The PDK used here is ASAP7 with modified .lib files: the timing, capacitance and power values were changed, while the .lef, .gds and wire RC files are unchanged. All results below are for the modified .lib, and differ from what the original PDK gives.

[src/rtl/bra_pre_sel_upd.sv]
`default_nettype none
// ============================================================================
// Module      : bra_pre_sel_upd
// Description : Branch-predictor selector update engine. Resolved-branch
//               outcomes are filtered and queued, then applied to the
//               selection table as read-modify-write saturating-counter
//               updates on a single shared table port. Fetch lookups own the
//               port whenever they are active; updates stall around them.
// Revision    : 1.0 - initial release
// ============================================================================
module bra_pre_sel_upd #(
    parameter int DATA_W = 2,
    parameter int ADDR_W = 10,
    parameter int QDEPTH = 4
) (
    input  logic              clk,
    input  logic              reset,
    input  logic              pred_req,
    input  logic [ADDR_W-1:0] pred_addr,
    output logic              pred_use_global,
    input  logic              upd_valid,
    output logic              upd_ready,
    input  logic [ADDR_W-1:0] upd_addr,
    input  logic              upd_gl_ok,
    input  logic              upd_lc_ok,
    output logic [ADDR_W-1:0] tab_addr,
    input  logic [DATA_W-1:0] tab_rd_data,
    output logic              tab_wr_en,
    output logic [DATA_W-1:0] tab_wr_data,
    output logic              busy,
    output logic [15:0]       wr_cnt
);

    localparam int PTR_W = (QDEPTH > 1) ? $clog2(QDEPTH) : 1;
    localparam int CNT_W = $clog2(QDEPTH + 1);

    typedef enum logic [1:0] {
        ST_IDLE = 2'd0,
        ST_RD   = 2'd1,
        ST_WR   = 2'd2
    } state_t;

    state_t            r_state;
    logic [ADDR_W-1:0] r_q_addr [QDEPTH];
    logic              r_q_dir  [QDEPTH];
    logic [PTR_W-1:0]  r_wr_ptr;
    logic [PTR_W-1:0]  r_rd_ptr;
    logic [CNT_W-1:0]  r_count;
    logic [CNT_W-1:0]  w_count_next;
    logic [ADDR_W-1:0] r_lat_addr;
    logic [DATA_W-1:0] r_lat_data;
    logic              r_lat_dir;
    logic [DATA_W-1:0] w_new_val;
    logic              w_push;
    logic              w_pop;

    // Updates where both predictors agree carry no selection information:
    // they complete the handshake but never enter the queue.
    assign upd_ready = (r_count < CNT_W'(QDEPTH));
    assign w_push    = upd_valid && upd_ready && !reset && (upd_gl_ok != upd_lc_ok);
    assign w_pop     = (r_state == ST_RD) && !pred_req && !reset && (r_count != '0);

    // Queue occupancy after this cycle's push/pop
    always_comb begin
        w_count_next = r_count;
        if (w_push && !w_pop) begin
            w_count_next = r_count + CNT_W'(1);
        end else if (!w_push && w_pop) begin
            w_count_next = r_count - CNT_W'(1);
        end
    end

    // Queue pointers and occupancy
    always_ff @(posedge clk) begin
        if (reset) begin
            r_wr_ptr <= '0;
            r_rd_ptr <= '0;
            r_count  <= '0;
        end else begin
            if (w_push) begin
                r_wr_ptr <= (r_wr_ptr == PTR_W'(QDEPTH - 1)) ? '0 : r_wr_ptr + PTR_W'(1);
            end
            if (w_pop) begin
                r_rd_ptr <= (r_rd_ptr == PTR_W'(QDEPTH - 1)) ? '0 : r_rd_ptr + PTR_W'(1);
            end
            r_count <= w_count_next;
        end
    end

    // Queue storage; dir=1 means the global predictor won (increment)
    always_ff @(posedge clk) begin
        if (w_push) begin
            r_q_addr[r_wr_ptr] <= upd_addr;
            r_q_dir[r_wr_ptr]  <= upd_gl_ok;
        end
    end

    // RMW sequencer: read the head entry in RD, write it back in WR
    always_ff @(posedge clk) begin
        if (reset) begin
            r_state    <= ST_IDLE;
            r_lat_addr <= '0;
            r_lat_data <= '0;
            r_lat_dir  <= 1'b0;
            wr_cnt     <= '0;
        end else begin
            case (r_state)
                ST_IDLE: begin
                    if (r_count != '0) begin
                        r_state <= ST_RD;
                    end
                end
                ST_RD: begin
                    if (w_pop) begin
                        r_lat_addr <= r_q_addr[r_rd_ptr];
                        r_lat_data <= tab_rd_data;
                        r_lat_dir  <= r_q_dir[r_rd_ptr];
                        r_state    <= ST_WR;
                    end
                end
                ST_WR: begin
                    if (!pred_req) begin
                        if (wr_cnt != 16'hFFFF) begin
                            wr_cnt <= wr_cnt + 16'd1;
                        end
                        r_state <= (w_count_next != '0) ? ST_RD : ST_IDLE;
                    end
                end
                default: r_state <= ST_IDLE;
            endcase
        end
    end

    // Saturating counter step; a saturated counter is rewritten unchanged
    always_comb begin
        w_new_val = r_lat_data;
        if (r_lat_dir) begin
            if (r_lat_data != {DATA_W{1'b1}}) begin
                w_new_val = r_lat_data + DATA_W'(1);
            end
        end else begin
            if (r_lat_data != '0) begin
                w_new_val = r_lat_data - DATA_W'(1);
            end
        end
    end

    // Table port arbitration: fetch lookups always win the address
    always_comb begin
        tab_addr = pred_addr;
        if (!pred_req) begin
            case (r_state)
                ST_RD:   tab_addr = r_q_addr[r_rd_ptr];
                ST_WR:   tab_addr = r_lat_addr;
                default: tab_addr = pred_addr;
            endcase
        end
    end

    assign tab_wr_en       = (r_state == ST_WR) && !pred_req && !reset;
    assign tab_wr_data     = tab_wr_en ? w_new_val : '0;
    assign busy            = (r_count != '0) || (r_state != ST_IDLE);
    assign pred_use_global = tab_rd_data[DATA_W-1];

endmodule
`default_nettype wire
[config.mk]
export PLATFORM = asap7
export DESIGN_NAME = bra_pre_sel_upd
export DESIGN_NICKNAME = d
export VERILOG_FILES = /design/src/rtl/bra_pre_sel_upd.sv
export SDC_FILE = /design/constraint.sdc
export NUM_CORES = 1
export LEC_CHECK = 0
export ABC_AREA = 1
export ABC_CLOCK_PERIOD_IN_PS = 330
export BUFFER_PORTS_ARGS = -buffer_cell BUFx3_ASAP7_75t_R
export CORE_MARGIN = 1.2
export CORE_UTILIZATION = 54
export CORNER = TC
export CTS_BUF_LIST = BUFx4_ASAP7_75t_R
export CTS_CLUSTER_SIZE = 12
export DETAILED_ROUTE_END_ITERATION = 12
export PLACE_DENSITY = 0.79
export SYNTH_ARGS = -nofsm -noshare
export SYNTH_HDL_FRONTEND = slang
export SYNTH_SLANG_ARGS = --single-unit
export TC_NLDM_LIB_FILES = /design/modified/asap7sc7p5t_AO_RVT_TT_nldm_211120.lib /design/modified/asap7sc7p5t_INVBUF_RVT_TT_nldm_220122.lib /design/modified/asap7sc7p5t_OA_RVT_TT_nldm_211120.lib /design/modified/asap7sc7p5t_SIMPLE_RVT_TT_nldm_211120.lib /design/modified/asap7sc7p5t_SEQ_RVT_TT_nldm_220123.lib
[constraint.sdc]
# times in ps, capacitances in fF
create_clock -name clk -period 330 [get_ports clk]
set_input_delay 33 -clock clk [delete_from_list [all_inputs] [get_ports clk]]
set_output_delay 33 -clock clk [all_outputs]
set_load 1 [all_outputs]
[asap7_excerpts/config.mk]
# Excerpt of asap7/config.mk
# The design's config.mk overrides what is set with ?=.
export DONT_USE_CELLS          = *x1p*_ASAP7* *xp*_ASAP7*
export DONT_USE_CELLS          += SDF* ICG*
export MIN_ROUTING_LAYER       ?= M2
export MIN_CLK_ROUTING_LAYER   ?= M4
export MAX_ROUTING_LAYER       ?= M7
[asap7_excerpts/tech.lef]
# Excerpt of asap7/lef/asap7_tech_1x_201209.lef
LAYER M2
  TYPE ROUTING ;
  DIRECTION HORIZONTAL ;
  WIDTH 0.018 ;
  PITCH 0.045 0.036 ;
END M2
LAYER M3
  TYPE ROUTING ;
  DIRECTION VERTICAL ;
  PITCH 0.036 ;
  WIDTH 0.018 ;
END M3
LAYER M4
  TYPE ROUTING ;
  DIRECTION HORIZONTAL ;
  PITCH 0.048 ;
  WIDTH 0.024 ;
END M4
LAYER M5
  TYPE ROUTING ;
  DIRECTION VERTICAL ;
  PITCH 0.048 ;
  WIDTH 0.024 ;
END M5
LAYER M6
  TYPE ROUTING ;
  DIRECTION HORIZONTAL ;
  PITCH 0.064 ;
  WIDTH 0.032 ;
END M6
LAYER M7
  TYPE ROUTING ;
  DIRECTION VERTICAL ;
  PITCH 0.064 ;
  WIDTH 0.032 ;
  TYPE ROUTING ;
  DIRECTION VERTICAL ;
END M7
# Excerpt of asap7/lef/asap7sc7p5t_28_R_1x_220121a.lef
SITE asap7sc7p5t
  CLASS CORE ;
  SIZE 0.054 BY 0.270 ;
END asap7sc7p5t
[asap7_excerpts/setRC.tcl]
# Excerpt of asap7/setRC.tcl
# Resistance in kohm and capacitance in fF, per um of wire. Final timing uses extracted values instead.
set_layer_rc -layer M2 -resistance 4.62311E-02 -capacitance 1.84542E-01
set_layer_rc -layer M3 -resistance 3.63251E-02 -capacitance 1.53955E-01
set_layer_rc -layer M4 -resistance 2.03083E-02 -capacitance 1.89434E-01
set_layer_rc -layer M5 -resistance 1.93005E-02 -capacitance 1.71593E-01
set_layer_rc -layer M6 -resistance 1.18619E-02 -capacitance 1.76146E-01
set_layer_rc -layer M7 -resistance 1.25311E-02 -capacitance 1.47030E-01
set_wire_rc -signal -resistance 3.23151E-02 -capacitance 1.73323E-01
set_wire_rc -clock -resistance 5.13971E-02 -capacitance 1.44549E-01
[asap7_excerpts/modified/cells.lib]
/* modified .lib (not the original values) */
/* Excerpt of the modified library that the flow read. It holds, for a selection of cell families,
   the type with the most instances after synthesis of run 1. It also covers part of the worst setup
   path after synthesis of run 1. Some of that path's arcs have their delay table, with only the
   index points near the path's slews and loads. Of an arc's conditions, only those that set its
   delay on the path are kept. The other tables are samples, cut to their first index points. All
   files have the units and conditions of the first. Everything else is left out. */
/* /design/modified/asap7sc7p5t_AO_RVT_TT_nldm_211120.lib (modified) */
library (asap7sc7p5t_AO_RVT_TT_nldm_211120) {
  delay_model : table_lookup;
  capacitive_load_unit (1,ff);
  leakage_power_unit : "1pW";
  time_unit : "1ps";
  voltage_unit : "1V";
  nom_voltage : 0.7;
  lu_table_template (delay_template_7x7_x1) {
    variable_1 : input_net_transition;
    variable_2 : total_output_net_capacitance;
  }
  cell (AO21x1_ASAP7_75t_R) {
    area : 0.08748;
    leakage_power () {
      value : 157.733;
    }
    pin (Y) {
      direction : output;
      function : "(A1 * A2) + (B)";
    }
    pin (A1) {
      direction : input;
      capacitance : 0.606067;
    }
    pin (A2) {
      direction : input;
      capacitance : 0.621322;
    }
    pin (B) {
      direction : input;
      capacitance : 0.622103;
    }
  }
  cell (AOI21x1_ASAP7_75t_R) {
    area : 0.11664;
    pin (Y) {
      direction : output;
      function : "(!A1 * !B) + (!A2 * !B)";
      timing () {
        related_pin : "A2";
        timing_sense : negative_unate;
        timing_type : combinational;
        cell_rise (delay_template_7x7_x1) {
          index_1 ("20, 40");
          index_2 ("0.36, 0.72");
          values ( \
            "15.7111, 17.7865", \
            "19.7496, 22.2723" \
          );
        }
      }
    }
    pin (A1) {
      direction : input;
      capacitance : 1.21265;
    }
    pin (A2) {
      direction : input;
      capacitance : 1.04999;
    }
    pin (B) {
      direction : input;
      capacitance : 1.23646;
    }
  }
}
/* /design/modified/asap7sc7p5t_INVBUF_RVT_TT_nldm_220122.lib (modified) */
library (asap7sc7p5t_INVBUF_RVT_TT_nldm_211120) {
  lu_table_template (delay_template_7x7_x1) {
    variable_1 : input_net_transition;
    variable_2 : total_output_net_capacitance;
  }
  cell (BUFx2_ASAP7_75t_R) {
    area : 0.0729;
    leakage_power () {
      value : 193.725;
    }
    pin (Y) {
      direction : output;
      function : "A";
      timing () {
        related_pin : "A";
        timing_sense : positive_unate;
        timing_type : combinational;
        cell_rise (delay_template_7x7_x1) {
          index_1 ("5, 10, 20");
          index_2 ("1.44, 2.88, 5.76");
          values ( \
            "16.1108, 19.265, 24.949", \
            "17.8019, 20.8899, 26.678", \
            "20.8752, 23.9841, 29.643" \
          );
        }
      }
    }
    pin (A) {
      direction : input;
      capacitance : 0.550307;
    }
  }
  cell (INVx1_ASAP7_75t_R) {
    area : 0.04374;
    leakage_power () {
      value : 54.7399;
    }
    pin (Y) {
      direction : output;
      function : "!A";
      timing () {
        related_pin : "A";
        timing_sense : negative_unate;
        timing_type : combinational;
        cell_rise (delay_template_7x7_x1) {
          index_1 ("5, 10, 20");
          index_2 ("0.72, 1.44");
          values ( \
            "12.0875, 17.2222", \
            "15.2239, 20.3278", \
            "20.2881, 26.7201" \
          );
        }
      }
    }
    pin (A) {
      direction : input;
      capacitance : 0.595131;
    }
  }
}
/* /design/modified/asap7sc7p5t_OA_RVT_TT_nldm_211120.lib (modified) */
library (asap7sc7p5t_OA_RVT_TT_nldm_211120) {
  lu_table_template (delay_template_7x7_x1) {
    variable_1 : input_net_transition;
    variable_2 : total_output_net_capacitance;
  }
  power_lut_template (power_template_7x7_x1) {
    variable_1 : input_transition_time;
    variable_2 : total_output_net_capacitance;
  }
  cell (OA21x2_ASAP7_75t_R) {
    area : 0.10206;
    leakage_power () {
      value : 147.592;
    }
    pin (Y) {
      direction : output;
      function : "(A1 * B) + (A2 * B)";
      internal_power () {
        related_pin : "B";
        when : "(!A1 * A2)";
        rise_power (power_template_7x7_x1) {
          index_1 ("5, 10, 20");
          index_2 ("1.44, 2.88");
          values ( \
            "0.125291, 0.131346", \
            "0.12262, 0.128492", \
            "0.119602, 0.12232" \
          );
        }
      }
    }
    pin (A1) {
      direction : input;
      capacitance : 0.610152;
    }
    pin (A2) {
      direction : input;
      capacitance : 0.64338;
    }
    pin (B) {
      direction : input;
      capacitance : 0.629919;
    }
  }
  cell (OAI21x1_ASAP7_75t_R) {
    area : 0.11664;
    pin (Y) {
      direction : output;
      function : "(!A1 * !A2) + (!B)";
      timing () {
        related_pin : "A2";
        timing_sense : negative_unate;
        timing_type : combinational;
        cell_fall (delay_template_7x7_x1) {
          index_1 ("10, 20, 40");
          index_2 ("0.72, 1.44");
          values ( \
            "14.1831, 17.4497", \
            "17.2346, 20.9221", \
            "21.7963, 26.2506" \
          );
        }
      }
    }
    pin (A1) {
      direction : input;
      capacitance : 1.22364;
    }
    pin (A2) {
      direction : input;
      capacitance : 1.04775;
    }
    pin (B) {
      direction : input;
      capacitance : 1.37576;
    }
  }
}
/* /design/modified/asap7sc7p5t_SIMPLE_RVT_TT_nldm_211120.lib (modified) */
library (asap7sc7p5t_SIMPLE_RVT_TT_nldm_211120) {
  lu_table_template (delay_template_7x7_x1) {
    variable_1 : input_net_transition;
    variable_2 : total_output_net_capacitance;
  }
  power_lut_template (power_template_7x7_x1) {
    variable_1 : input_transition_time;
    variable_2 : total_output_net_capacitance;
  }
  cell (AND3x1_ASAP7_75t_R) {
    area : 0.08748;
    leakage_power () {
      value : 162.224;
    }
    pin (Y) {
      direction : output;
      function : "(A * B * C)";
      timing () {
        related_pin : "A";
        timing_sense : positive_unate;
        timing_type : combinational;
        cell_rise (delay_template_7x7_x1) {
          index_1 ("5, 10, 20");
          index_2 ("0.72, 1.44, 2.88");
          values ( \
            "32.6358, 38.2715, 47.9098", \
            "34.5665, 40.2728, 49.8003", \
            "38.837, 44.3792, 54.0006" \
          );
        }
      }
    }
    pin (A) {
      direction : input;
      capacitance : 0.471804;
    }
    pin (B) {
      direction : input;
      capacitance : 0.442412;
    }
    pin (C) {
      direction : input;
      capacitance : 0.441832;
    }
  }
  cell (NAND2x1_ASAP7_75t_R) {
    area : 0.08748;
    leakage_power () {
      value : 155.1;
    }
    pin (Y) {
      direction : output;
      function : "(!A) + (!B)";
      internal_power () {
        related_pin : "B";
        rise_power (power_template_7x7_x1) {
          index_1 ("5, 10");
          index_2 ("0.72, 1.44, 2.88");
          values ( \
            "0.153177, 0.15927, 0.164205", \
            "0.147151, 0.151925, 0.157447" \
          );
        }
      }
    }
    pin (A) {
      direction : input;
      capacitance : 1.00008;
    }
    pin (B) {
      direction : input;
      capacitance : 1.00023;
    }
  }
  cell (NAND2x2_ASAP7_75t_R) {
    area : 0.1458;
    pin (Y) {
      direction : output;
      function : "(!A) + (!B)";
      timing () {
        related_pin : "A";
        timing_sense : negative_unate;
        timing_type : combinational;
        cell_rise (delay_template_7x7_x1) {
          index_1 ("40, 80");
          index_2 ("1.44, 2.88, 5.76");
          values ( \
            "33.6927, 40.2006, 51.0169", \
            "45.9558, 55.1433, 69.7156" \
          );
        }
      }
    }
    pin (A) {
      direction : input;
      capacitance : 1.94127;
    }
    pin (B) {
      direction : input;
      capacitance : 2.05992;
    }
  }
  cell (NOR2x1_ASAP7_75t_R) {
    area : 0.08748;
    leakage_power () {
      value : 67.2915;
    }
    pin (Y) {
      direction : output;
      function : "(!A * !B)";
    }
    pin (A) {
      direction : input;
      capacitance : 1.07146;
    }
    pin (B) {
      direction : input;
      capacitance : 1.08838;
    }
  }
  cell (NOR2x2_ASAP7_75t_R) {
    area : 0.1458;
    pin (Y) {
      direction : output;
      function : "(!A * !B)";
      timing () {
        related_pin : "B";
        timing_sense : negative_unate;
        timing_type : combinational;
        cell_fall (delay_template_7x7_x1) {
          index_1 ("20, 40, 80");
          index_2 ("1.44, 2.88");
          values ( \
            "18.532, 23.4637", \
            "24.2064, 30.9942", \
            "31.9592, 41.0466" \
          );
        }
      }
    }
    pin (A) {
      direction : input;
      capacitance : 2.06595;
    }
    pin (B) {
      direction : input;
      capacitance : 2.19439;
    }
  }
  cell (OR3x1_ASAP7_75t_R) {
    area : 0.08748;
    leakage_power () {
      value : 125.459;
    }
    pin (Y) {
      direction : output;
      function : "(A) + (B) + (C)";
      timing () {
        related_pin : "A";
        timing_sense : positive_unate;
        timing_type : combinational;
        cell_rise (delay_template_7x7_x1) {
          index_1 ("5, 10, 20");
          index_2 ("0.72, 1.44, 2.88");
          values ( \
            "22.751, 27.9841, 37.929", \
            "25.6165, 30.8397, 40.8003", \
            "30.5327, 35.7686, 45.7401" \
          );
        }
      }
    }
    pin (A) {
      direction : input;
      capacitance : 0.615169;
    }
    pin (B) {
      direction : input;
      capacitance : 0.575184;
    }
    pin (C) {
      direction : input;
      capacitance : 0.575482;
    }
  }
  cell (XOR2x1_ASAP7_75t_R) {
    area : 0.17496;
    pin (Y) {
      direction : output;
      function : "(A * !B) + (!A * B)";
      timing () {
        related_pin : "B";
        timing_sense : positive_unate;
        timing_type : combinational;
        when : "!A";
        cell_rise (delay_template_7x7_x1) {
          index_1 ("40, 80");
          index_2 ("1.44, 2.88, 5.76");
          values ( \
            "38.2782, 45.613, 60.2239", \
            "45.9164, 53.3413, 67.8219" \
          );
        }
      }
    }
    pin (A) {
      direction : input;
      capacitance : 1.23039;
    }
    pin (B) {
      direction : input;
      capacitance : 1.23329;
    }
  }
  cell (XOR2x2_ASAP7_75t_R) {
    area : 0.16038;
    leakage_power () {
      value : 382.872;
    }
    pin (Y) {
      direction : output;
      function : "(A * !B) + (!A * B)";
    }
    pin (A) {
      direction : input;
      capacitance : 0.745878;
    }
    pin (B) {
      direction : input;
      capacitance : 0.787345;
    }
  }
}
/* /design/modified/asap7sc7p5t_SEQ_RVT_TT_nldm_220123.lib (modified) */
library (asap7sc7p5t_SEQ_RVT_TT_nldm_220123) {
  lu_table_template (delay_template_7x7) {
    variable_1 : input_net_transition;
    variable_2 : total_output_net_capacitance;
  }
  power_lut_template (passive_power_template_7x1) {
    variable_1 : input_transition_time;
  }
  cell (DFFHQNx1_ASAP7_75t_R) {
    area : 0.2916;
    leakage_power () {
      value : 197.574;
    }
    pin (QN) {
      direction : output;
      function : "IQN";
      timing () {
        related_pin : "CLK";
        timing_sense : non_unate;
        timing_type : rising_edge;
        cell_fall (delay_template_7x7) {
          index_1 ("5, 10, 20");
          index_2 ("5.76, 11.52, 23.04");
          values ( \
            "68.5164, 88.3227, 124.949", \
            "70.1854, 89.9868, 126.63", \
            "73.3287, 93.1371, 129.774" \
          );
        }
      }
    }
    pin (CLK) {
      direction : input;
      capacitance : 0.446252;
      internal_power () {
        when : "(!D * !QN)";
        fall_power (passive_power_template_7x1) {
          index_1 ("5, 10, 20");
          values ( \
            "0.424639, 0.4221, 0.417734" \
          );
        }
      }
    }
    pin (D) {
      direction : input;
      capacitance : 0.525293;
    }
    ff (IQN,IQNN) {
      clocked_on : "CLK";
      next_state : "!D";
    }
  }
}
# results with the modified .lib
# Word level (Yosys, flattened, before mapping)
# Memories as Yosys holds them, arrays and structs flattened. A register that Yosys moved wholly into a read port is not among the register bits.
# Cells that the tools add are included.
# totals
word_cells	70
input_bits	28
ramBits	44
register_bits	37
latch_bits	0
rom_bits	0
mem_count	2
output_inout_bits	32
# op_classes
muxes	19
addsub	7
eq_ne	10
shift	0
bitwise	1
div	0
order_cmp	1
n_reduce_logical	23
n_mul	0
# memory_table
memory	depth	width	read_ports	rd_clocked_by_memory_dff	wr	line_no	source
r_q_addr	4	10	1	1	1	44	logic [ADDR_W-1:0] r_q_addr [QDEPTH];
r_q_dir	4	1	1	1	1	45	logic r_q_dir [QDEPTH];
# ops
operator	count
$mux W2	11
$pmux W10 S2	1
$add A16 B1 Y16 const B	1
$ne A16 B16 Y1 const B	1
$logic_and A1 B1 Y1	10
$mux W10	1
$ne A2 B2 Y1 const B	4
$add A2 B1 Y2 const B	3
$eq A2 B2 Y1 const B	3
$mux W3	2
$pmux W2 S3	1
$reduce_and A3 Y1	2
$reduce_bool A3 Y1	2
$logic_not A1 Y1	4
$reduce_bool A2 Y1	2
$add A3 B1 Y3 const B	1
$lt A3 B3 Y1 const B	1
$mux W1	3
$sub A3 B1 Y3 const B	1
$eq A2 B1 Y1 const B	1
$logic_not A2 Y1	1
$reduce_and A2 Y1	1
$sub A2 B1 Y2 const B	1
$logic_or A1 B1 Y1	1
other kinds (2)	2

# Logic depth before layout (Yosys ltp)
# Gate-level depths: netlist of run 1.
# depth
word_depth	12
ltp_mapped	9
mapped_depth_nobuf	8

# Worst setup path after synthesis of run 1
# Ideal clock, no wire load.
# synth_path
path_kind	register to register
startpoint	register r_count[2]
endpoint	register r_state[0]
path_stages_with_launch	9
slack_ps	-46.5
required_time_ps	309.4
arrival_ps	355.9
setup_time_ps	20.6
path_buffers	0
period_less_slack_ps	376.5
path_cell_list	DFFHQNx1 > NAND2x2 > NOR2x2 > NAND2x2 > XOR2x1 > XNOR2x2 > NAND2x1 > OAI21x1 > AOI21x1
# synth_between
elab_chain_cells	12
elab_cells_between_ends	21
classes_between	add/sub: 2; order compare: 1; eq/ne: 2; mux: 5; reduce/logical: 11
# synth_lines
element	line_no	source
start: declaration	48	logic [CNT_W-1:0] r_count;
start signal: assignment	86	r_count <= w_count_next;
$lt A3 B3 Y1	59	assign upd_ready = (r_count < CNT_W'(QDEPTH));
$logic_and A1 B1 Y1 (3 in series)	60	assign w_push = upd_valid && upd_ready && !reset && (upd_gl_ok != upd_lc_ok);
$logic_not A1 Y1	68	end else if (!w_push && w_pop) begin
$logic_and A1 B1 Y1	68	
$mux W3	68	
$mux W3	66	if (w_push && !w_pop) begin
$reduce_bool A3 Y1	126	r_state <= (w_count_next != '0) ? ST_RD : ST_IDLE;
$mux W1	126	
$mux W2	122	if (!pred_req) begin
$pmux W2 S3	107	case (r_state)
end signal: assignment	126	
end: declaration	43	state_t r_state;
# Parallel ways exist; a longest one is shown, timed or not. The select of a mux whose other input is x is not followed.
# A chain may end at the register's enable or synchronous reset.

# The excerpt's cells in the synthesized netlist of run 1
# synth_cell_usage
cell	count	area_um2
DFFHQNx1	84	24.494
OA21x2	66	6.736
NAND2x1	61	5.336
AO21x1	48	4.199
INVx1	40	1.750
AOI21x1	27	3.149
NOR2x1	23	2.012
BUFx2	18	1.312
AND3x1	17	1.487
XOR2x2	8	1.283
NAND2x2	8	1.166
NOR2x2	6	0.875
OR3x1	5	0.437
XOR2x1	1	0.175
OAI21x1	1	0.117
other types (21)	68	8.048
total	481	62.577

# Slew, load and delay along the worst setup path after synthesis of run 1
# Ideal clock, no wire load.
# synth_path_start
path_kind	register to register
launch_clock_arrival_ps	0.0
# synth_path_arcs
cell	pins	edges	input_transition_ps	fanout	output_load_fF	arc_delay_ps	t_out_ps
DFFHQNx1	CLK to QN	rise to fall	0.0	6	6.35	68.9	68.9
NAND2x2	A to Y	fall to rise	54.5	1	2.19	42.1	110.9
NOR2x2	B to Y	rise to fall	43.1	1	2.06	27.8	138.7
NAND2x2	B to Y	fall to rise	28.3	10	7.92	48.1	186.8
XOR2x1	B to Y	rise to rise	67.1	2	1.76	45.1	231.9
XNOR2x2	B to Y	rise to fall	39.6	2	2.05	56.7	288.6
NAND2x1	A to Y	fall to rise	18.6	1	1.05	26.4	315.0
OAI21x1	A2 to Y	rise to fall	31.8	1	1.05	21.8	336.8
AOI21x1	A2 to Y	fall to rise	31.4	1	0.53	19.1	355.9
# synth_capture
arrival_ps	355.9
required_time_ps	309.4
slack_ps	-46.5

# results with the modified .lib
==> impl_metrics.json, run 1 <==
{
  "io_pins": 60,
  "hp-class": "in2reg",
  "cap_viol_max_count": 0,
  "drt-initial-drc-count": 62,
  "portBuffers": 59,
  "num_antenna_cells": 0,
  "clock_latency_ps": 61,
  "cp.arrival_ps": 351,
  "wl_per_cell_um": 1.87,
  "p_per_area_nw_per_um2": 7020,
  "ir_drop_uv": 2970,
  "start_kind": "flip-flop",
  "clk_path_buf_depth": 2,
  "skew_ps": 4.62,
  "drc": 0,
  "seqPwrFrac_pct": 48.5,
  "critPathKind": "reg2out",
  "place_area_um2": 73.6,
  "critPathRequiredTime_ps": 297,
  "p_clk_share_pct": 22.9,
  "maxSlewViolCount": 0,
  "status": "finished with violations",
  "synth-seq-area-share_pct": 39.1,
  "dp_slack_ps": -29.3,
  "violations": "negative setup slack",
  "hold_violations": 0,
  "cts_sinks": 84,
  "pwr-share-comb_pct": 28.6,
  "place_hpwl_um": 875,
  "switchingPower_uw": 215,
  "post-route-worst-setup-slack_ps": -54.1,
  "slew_headroom_pct": 68.2,
  "yosys_warnings": 1,
  "vias_per_cell": 6.55,
  "switching_share_pct": 37.2,
  "p_int_uw": 362,
  "syn-cell-area_um2": 62.6,
  "drive_gt1_share_pct": 56.3,
  "max_freq_mhz": 2600,
  "syn_nets": 509,
  "grt_pass1_wl_um": 2000,
  "cts-root-buf": "BUFx4",
  "dieArea_um2": 173,
  "nets": 645,
  "tightestPinTransition_ps": 102,
  "total_power_uw": 577,
  "synth_cells": 481,
  "cts-htree-levels": 3,
  "synth.area.top_cells": "DFFHQNx1, OA21x2, NAND2x1",
  "cts_buffers": 9,
  "coreArea_um2": 113,
  "rsz0062_at_grt": "yes",
  "synth_top_area_share_pct": 39.1,
  "fin_cells": 700,
  "synth.largest_area_cell": "DFFHQNx1",
  "setup_viol": 56,
  "cts_tree": "built",
  "overflow": 0,
  "initial_core_util_pct": 55.6,
  "leakagePower_uw": 0.116,
  "worstPathCellList": "INVx2, BUFx3, AO21x1, AO21x1, OA21x2, NOR2x1, AO221x1, BUFx3",
  "synth_cell_types": 36,
  "synth-seq-cells": 84,
  "num_vias": 4587,
  "track_usage_pct": 8.58,
  "clk_pin_slew_ps": 25,
  "fin_crit_sh_pct": 116,
  "num_rows": 39,
  "area_growth_syn_to_layout_pct": 31.3,
  "cp_slowest_cell": "DFFHQNx1",
  "place_congestion": 0.571,
  "grt_pass1_vias": 4416,
  "fp.dieH_um": 13.2,
  "slowest_delay_ps": 57,
  "grt_max_degree": 29,
  "routed_wl_um": 1310,
  "place_inst": 648,
  "drt-pass1-iter-count": 4,
  "final_util_pct": 73.0,
  "cp-end-kind": "primary output",
  "ant_nets": 0,
  "path_max_fanout": 7,
  "die_w_um": 13.2,
  "fin_crit_ps": 384,
  "avgSynthCellArea_um2": 0.130,
  "stdcell_area_um2": 82.2
}
synthesized netlist by cell type:
master / number
NOR3x1: 1
INVx3: 3
AOI21x1: 27
NAND2x2: 8
BUFx2: 18
NOR2x1: 23
AO32x1: 1
OR3x1: 5
AND3x4: 2
OA21x2: 66
NAND2x1: 61
XOR2x1: 1
AOI211x1: 7
XOR2x2: 8
BUFx6f: 2
BUFx12f: 1
AND2x2: 16
AO21x2: 4
AND3x1: 17
AND3x2: 1
INVx6: 1
NOR2x2: 6
DFFHQNx1: 84
OR2x2: 1
AO221x1: 10
AND4x2: 1
AND2x4: 1
INVx1: 40
XNOR2x2: 2
INVx2: 3
BUFx3: 5
INVx5: 3
AO21x1: 48
OAI21x1: 1
BUFx4f: 1
INVx4: 2
logic make-up (layout without fill, tap and decap cells):
kind of cell	count (synthesis)	after routing	share of synthesized area, %
compound gates	164	164	27.8
xor+xnor	11	11	2.84
flops	84	84	39.1
buf+inv	79	220	8.25
simple gates	143	143	21.9
layout make-up:
cell class | count | area (um2)
Inverter | 52 | 2.99
Multi-Input combinational cell | 318 | 36.0
Clock buffer | 10 | 1.02
Timing Repair Buffer | 152 | 15.0
Fill cell | 527 | 30.4
Sequential cell | 84 | 24.5
Tap cell | 78 | 2.27
Clock inverter | 6 | 0.379
critical path: cells and delay by family, from the launching register on:
kind / cells / cell delay (ps)
buffers and inverters: 3 / 72
flip-flops: 1 / 57
AND/OR/NAND/NOR: 1 / 22
AO/OA/AOI/OAI: 4 / 137
path summary, 6_finish.rpt:
| check | start | endpoint | slack [ps] | cells after the start |
|---|---|---|---|---|
| setup reg to reg | r_state[0] | r_state[0] | -38 | 9 |
| hold / removal | reset | r_state[0] | 8 | 3 |
| hold reg to reg | wr_cnt[15] | wr_cnt[15] | 57 | 1 |
| setup / recovery | flip-flop | tab_addr[1] | -54 | 8 |
registers in the layout, indices dropped and copies added, names as in the netlist, named ones only:
name and cells:
r_lat_dir 1, r_lat_addr 10, r_q_dir 4, r_count 3, r_lat_data 2, r_wr_ptr 2
r_q_addr 40, wr_cnt 16, r_state 2, r_rd_ptr 2
cells in the final DEF (no fill, tap or decap), types with 2 or more instances in the layout:
cell type    n
AOI211x1     7
AOI21x1     27
DFFHQNx1    83
OA21x2      66
NOR2x1      17
AND2x4       2
BUFx10       2
BUFx3      124
AND3x4       4
AO21x2       4
XNOR2x2      2
BUFx6f      16
INVx3        6
INVx2        8
NAND2x1     21
AO221x1     10
INVx1       37
NOR2x2      12
BUFx4       11
BUFx12f      2
XOR2x2       8
OR3x1        4
AND3x1      15
INVx5        3
AO21x1      48
BUFx2        3
BUFx4f       2
AND2x2      15
NAND2x2     48
stage by stage:
| step | setup TNS [ps] | hold WS, ps |
|---|---|---|
| 6_report | -957 | 7.98 |
| 2_1_floorplan | -1151 | 46.2 |
| 3_5_place_dp | -365 | 57.0 |
| 4_1_cts | -720 | 5.54 |
| 3_3_place_gp | -226 | 56.0 |
| 5_1_grt | -1507 | 5.04 |
power groups by stage:
stage               logic [uW]  registers, uW  clock network, uW
finish                     165            280                132
global route               173            281                140
CTS                        150            272                131
detailed placement         135            282                  0
floorplan                  101            281                  0
global placement           133            281                  0
routing by layer:
layer	track usage (%)	up-vias	wire length (um)
M1	-	1857	-
M2	19.1	2455	488
M3	17.6	222	689
M4	1.60	53	82
M5	3.24	0	52
M6	0	0	0
M7	0	-	0
what timing repair did:
action	4_1_cts	5_1_grt
pin swaps	30	26
endpoints found under the hold margin	2	0
setup buffers	13	17
cloned	2	5
hold buffers	2	0
endpoints found under the setup margin	39	85
resized for setup	40	49
No activity file was read; power rests on OpenSTA's default activity.
==> run 2, diff against run 1 <==
--- a/config.mk
+++ b/config.mk
@@ -7,7 +7,7 @@
 export LEC_CHECK = 0
 export ABC_AREA = 1
 export ABC_CLOCK_PERIOD_IN_PS = 330
-export BUFFER_PORTS_ARGS = -buffer_cell BUFx3_ASAP7_75t_R
+export BUFFER_PORTS_ARGS = -buffer_cell BUFx2_ASAP7_75t_R
 export CORE_MARGIN = 1.2
 export CORE_UTILIZATION = 54
 export CORNER = TC
# results with the modified .lib
==> impl_metrics.json, run 2 (synthesis results as in run 1) <==
{
  "hp-class": "in2reg",
  "ant_nets": 0,
  "overflow": 0,
  "place_area_um2": 72.4,
  "cts-root-buf": "BUFx4",
  "clock_latency_ps": 60,
  "gr-usage-m4_pct": 1.49,
  "post-route-worst-setup-slack_ps": -46.3,
  "tightestPinTransition_ps": 103,
  "area_growth_syn_to_layout_pct": 26.5,
  "drt-pass1-iter-count": 4,
  "hold_violations": 0,
  "grt_use_m2_pct": 18.1,
  "grt_pass1_vias": 4290,
  "final_cell_mix": "DFFHQNx1, OA21x2, BUFx3, BUFx2, AO21x1",
  "drc": 0,
  "use_m3_pct": 17.9,
  "skew_ps": 3.56,
  "nets": 632,
  "status": "finished with violations",
  "critPathKind": "reg2out",
  "switchingPower_uw": 203,
  "vias_per_cell": 6.64,
  "stdcell_area_um2": 79.2,
  "dieArea_um2": 173,
  "clk_path_buf_depth": 2,
  "critPathRequiredTime_ps": 297,
  "clk_pin_slew_ps": 23,
  "path_max_fanout": 14,
  "p_clk_share_pct": 23.1,
  "num_antenna_cells": 0,
  "cts_tree": "built",
  "portBuffers": 59,
  "seqPwrFrac_pct": 49.5,
  "rsz0062_at_grt": "yes",
  "initial_core_util_pct": 55.6,
  "start_kind": "flip-flop",
  "cap_viol_max_count": 0,
  "num_rows": 39,
  "layout_commonest_cell": "DFFHQNx1",
  "cp.arrival_ps": 343,
  "switching_share_pct": 36.7,
  "cp_slowest_cell": "DFFHQNx1",
  "grt_pass1_wl_um": 1950,
  "ir_drop_uv": 2980,
  "grt_max_degree": 30,
  "top_register": "r_q_addr",
  "p_int_uw": 351,
  "fin_crit_ps": 376,
  "drt-initial-drc-count": 66,
  "cts-htree-levels": 3,
  "violations": "negative setup slack",
  "drive_gt1_share_pct": 54.3,
  "reg2regPathDepth": 9,
  "cts_sinks": 84,
  "max_freq_mhz": 2660,
  "cts_buffers": 9,
  "slowest_delay_ps": 59,
  "reg_top3": "r_q_addr (40), wr_cnt (16), r_lat_addr (10)",
  "top_usage_layer": "M2",
  "largest_register_ffs": 40,
  "place_hpwl_um": 846,
  "place_congestion": 0.531,
  "maxSlewViolCount": 0,
  "fin_crit_sh_pct": 114,
  "track_usage_pct": 8.44,
  "wl_per_cell_um": 1.79,
  "slew_headroom_pct": 67.7,
  "cp-end-kind": "primary output",
  "setup_viol": 47,
  "num_vias": 4555,
  "worstPathCellList": "INVx2, BUFx4f, AO21x1, OA21x2, NOR2x2, AO221x1, BUFx3",
  "leakagePower_uw": 0.106,
  "dp_slack_ps": -12.9,
  "fp.dieH_um": 13.2,
  "pwr-share-comb_pct": 27.4,
  "holdPathStages": 2,
  "io_pins": 60,
  "coreArea_um2": 113,
  "die_w_um": 13.2,
  "routed_wl_um": 1230,
  "p_per_area_nw_per_um2": 7010
}
[run 2: final cells by class]
class | count | area [um2]
Timing Repair Buffer | 139 | 12.7
Tap cell | 78 | 2.27
Multi-Input combinational cell | 318 | 35.5
Fill cell | 522 | 33.4
Inverter | 52 | 2.93
Clock inverter | 6 | 0.394
Sequential cell | 84 | 24.5
Clock buffer | 9 | 0.919
[run 2: what timing repair did]
action / in CTS / in global routing
resized for setup: 39 / 38
hold endpoints to repair: 2 / 0
setup buffers: 9 / 12
gates cloned: 4 / 3
hold buffers: 2 / 0
endpoints found under the setup margin: 30 / 71
pin swaps: 17 / 17
[run 2: metal layers]
| layer | vias up | wire [um] |
|---|---|---|
| M1 | 1831 | - |
| M2 | 2438 | 458 |
| M3 | 234 | 634 |
| M4 | 52 | 88 |
| M5 | 0 | 49 |
| M6 | 0 | 0 |
| M7 | - | 0 |
[run 2: metrics by stage]
| step | total power, uW | instances | TNS (ps) | hold slack (ps) | util [%] |
|---|---|---|---|---|---|
| after floorplan | 382 | 481 | -1151 | 46.2 | - |
| after global placement | 409 | 643 | -33.1 | 55.5 | 64.3 |
| after global routing | 574 | 686 | -1093 | 9.95 | 70.3 |
| after CTS | 542 | 672 | -600 | 11.5 | 67.8 |
| after detailed placement | 411 | 643 | -106 | 56.1 | 64.3 |
| final | 555 | 686 | -625 | 12.7 | 70.3 |
[run 2: worst paths after layout]
| kind | start | endpoint | slack [ps] |
|---|---|---|---|
| setup / recovery | flip-flop | tab_addr[1] | -46 |
| hold / removal | upd_addr[0] | r_q_addr[0][0] | 13 |
| setup reg to reg | wr_cnt[1] | wr_cnt[5] | -12 |
| hold reg to reg | wr_cnt[15] | wr_cnt[15] | 54 |
[run 2: power groups by stage]
| stage | combinational (uW) | sequential [uW] | clock (uW) |
|---|---|---|---|
| floorplan | 101 | 281 | 0 |
| global placement | 128 | 281 | 0 |
| detailed placement | 129 | 282 | 0 |
| CTS | 141 | 273 | 128 |
| global route | 160 | 276 | 138 |
| finish | 152 | 275 | 128 |
[run 2: worst max-delay path: cells and delay by family, from the launching register on]
kind	cells	cell delay [ps]
buffers and inverters	3	75
and+or+nand+nor	1	19
DFF	1	59
AOI/OAI and AO/OA	3	124
==> run 3, diff against run 2 <==
--- a/config.mk
+++ b/config.mk
@@ -6,15 +6,15 @@
 export NUM_CORES = 1
 export LEC_CHECK = 0
 export ABC_AREA = 1
-export ABC_CLOCK_PERIOD_IN_PS = 330
+export ABC_CLOCK_PERIOD_IN_PS = 370
 export BUFFER_PORTS_ARGS = -buffer_cell BUFx2_ASAP7_75t_R
 export CORE_MARGIN = 1.2
-export CORE_UTILIZATION = 54
+export CORE_UTILIZATION = 55
 export CORNER = TC
 export CTS_BUF_LIST = BUFx4_ASAP7_75t_R
 export CTS_CLUSTER_SIZE = 12
 export DETAILED_ROUTE_END_ITERATION = 12
-export PLACE_DENSITY = 0.79
+export PLACE_DENSITY = 0.78
 export SYNTH_ARGS = -nofsm -noshare
 export SYNTH_HDL_FRONTEND = slang
 export SYNTH_SLANG_ARGS = --single-unit
==> constraint.sdc (replaced) <==
# times in ps, capacitances in fF
create_clock -name clk -period 370 [get_ports clk]
set_input_delay 37 -clock clk [delete_from_list [all_inputs] [get_ports clk]]
set_output_delay 37 -clock clk [all_outputs]
set_load 1 [all_outputs]
# results with the modified .lib
==> impl_metrics.json, run 3 (synthesis results as in run 1) <==
{
  "drive_gt1_share_pct": 44.7,
  "r2r_start": "wr_cnt[5]",
  "drt-initial-drc-count": 62,
  "num_rows": 38,
  "critPathKind": "reg2out",
  "stdcell_area_um2": 73.2,
  "wl_m3_um": 550,
  "cp_slowest_cell": "DFFHQNx1",
  "initial_core_util_pct": 57.6,
  "fp.dieH_um": 13.1,
  "route.m4.wl_um": 104,
  "fin_cells": 651,
  "slowest_delay_ps": 58,
  "worstPathCellList": "INVx2, NAND2x2, INVx2, NAND2x2, BUFx3, AND2x4, AO221x1, BUFx3",
  "fin_crit_ps": 383,
  "setup_viol": 10,
  "cts_tree": "built",
  "clk_path_buf_depth": 2,
  "num_vias": 4378,
  "tightestPinTransition_ps": 94.8,
  "cp-end-kind": "primary output",
  "reg_top3": "r_q_addr (40), wr_cnt (16), r_lat_addr (10)",
  "critPathRequiredTime_ps": 333,
  "start_kind": "flip-flop",
  "hold_violations": 0,
  "routed_wl_um": 1160,
  "status": "finished with violations",
  "portBuffers": 59,
  "coreArea_um2": 109,
  "grt_pass1_vias": 4064,
  "drt-pass1-iter-count": 4,
  "grt_max_degree": 30,
  "track_usage_pct": 8.53,
  "r2r_slack_ps": 17,
  "largest_register_ffs": 40,
  "p_per_area_nw_per_um2": 6650,
  "dieArea_um2": 171,
  "path_max_fanout": 5,
  "place_congestion": 0.547,
  "maxSlewViolCount": 0,
  "startpoint": "r_state[0]",
  "ant_nets": 0,
  "place_hpwl_um": 831,
  "cts-htree-levels": 3,
  "dp_slack_ps": 10.2,
  "nets": 598,
  "wl_per_cell_um": 1.79,
  "layout_commonest_cell": "DFFHQNx1",
  "rsz0062_at_grt": "yes",
  "final_cell_mix": "DFFHQNx1, OA21x2, NAND2x1, BUFx2, AO21x1",
  "violations": "negative setup slack",
  "ir_drop_uv": 3260,
  "place_area_um2": 69.6,
  "cap_viol_max_count": 0,
  "clock_latency_ps": 61,
  "max_freq_mhz": 2610,
  "fin_crit_sh_pct": 104,
  "post-route-worst-setup-slack_ps": -13.3,
  "num_antenna_cells": 0,
  "leakagePower_uw": 0.0888,
  "nFillCells": 546,
  "cts-root-buf": "BUFx4",
  "cp.depth": 8,
  "hold-worst-slack_ps": 3.77,
  "cts_buffers": 9,
  "cp_top_family": "buffers and inverters",
  "reg2regPathDepth": 9,
  "clk_pin_slew_ps": 24,
  "skew_ps": 4.01,
  "cp.arrival_ps": 346,
  "slew_headroom_pct": 70.4,
  "place_inst": 617,
  "r2r_end": "wr_cnt[1]",
  "area_growth_syn_to_layout_pct": 17.0,
  "wirelength_m2_um": 456,
  "drc": 0,
  "vias_per_cell": 6.73,
  "io_pins": 60,
  "cts_sinks": 84,
  "hp-class": "in2reg",
  "die_w_um": 13.1,
  "top_register": "r_q_addr",
  "grt_pass1_wl_um": 1870,
  "crit_path_end": "tab_addr[3]",
  "overflow": 0,
  "crit_buf_inv": 4
}
run 3: cell count changes in the layout (fill, tap and decap cells not counted), moves of 2 or more:
cell / previous run / this run
BUFx3: 63 / 40
NAND2x1: 29 / 59
BUFx4: 11 / 9
NOR2x2: 14 / 6
BUFx6f: 13 / 8
BUFx4f: 3 / 0
NOR2x1: 15 / 23
NAND2x2: 40 / 10
BUFx2: 53 / 55
BUFx10: 2 / 0
INVx4: 2 / 4
run 3: cell type report:
class,count,area [um2],area share (%)
clock inverters,7,0.525,0.717
well taps,76,2.22,3.03
inverters,52,2.80,3.82
clock buffers,9,0.919,1.25
flip-flops and latches,84,24.5,33.5
repair buffers,104,8.85,12.1
multi-input cells,319,33.4,45.6
run 3: report_power, final:
| part | switching, uW | internal, uW | total (uW) |
|---|---|---|---|
| clock network | 92.8 | 26.9 | 120 |
| logic | 69.4 | 54.4 | 124 |
| registers | 16.2 | 227 | 243 |
run 3: metrics by stage:
| stage | power (uW) | setup TNS [ps] | utilization (%) |
|---|---|---|---|
| finish | 486 | -95.2 | 67.4 |
| global route | 504 | -217 | 67.4 |
| CTS | 484 | -115 | 66.3 |
| detailed placement | 364 | 0 | 64.1 |
| global placement | 362 | 0 | 64.1 |
| floorplan | 339 | 0 | - |
run 3: how the worst min path moves through the flow:
stage	start	to	cells past startpoint
2_1_floorplan	tab_rd_data[1]	r_lat_data[1]	1
3_3_place_gp	wr_cnt[15]	wr_cnt[15]	1
3_5_place_dp	wr_cnt[15]	wr_cnt[15]	1
4_1_cts	tab_rd_data[0]	r_lat_data[0]	2
5_1_grt	tab_rd_data[1]	r_lat_data[1]	2
6_report	tab_rd_data[1]	r_lat_data[1]	2
run 3: per-layer routing:
layer  vias up  GRT usage, %  part of all wire [%]
M7           -             0                     0
M4          57          2.30                   8.9
M3         237          16.4                    47
M1        1766             -                     -
M6           0             0                     0
M5           2          3.88                   4.5
M2        2316          19.2                    39
run 3: repair_timing:
action	in CTS	in global routing
hold buffers	0	1
gates cloned	2	1
pin swaps	2	6
setup buffers	5	10
resized for setup	10	10
endpoints found under the setup margin	10	18
hold endpoints to repair	0	1
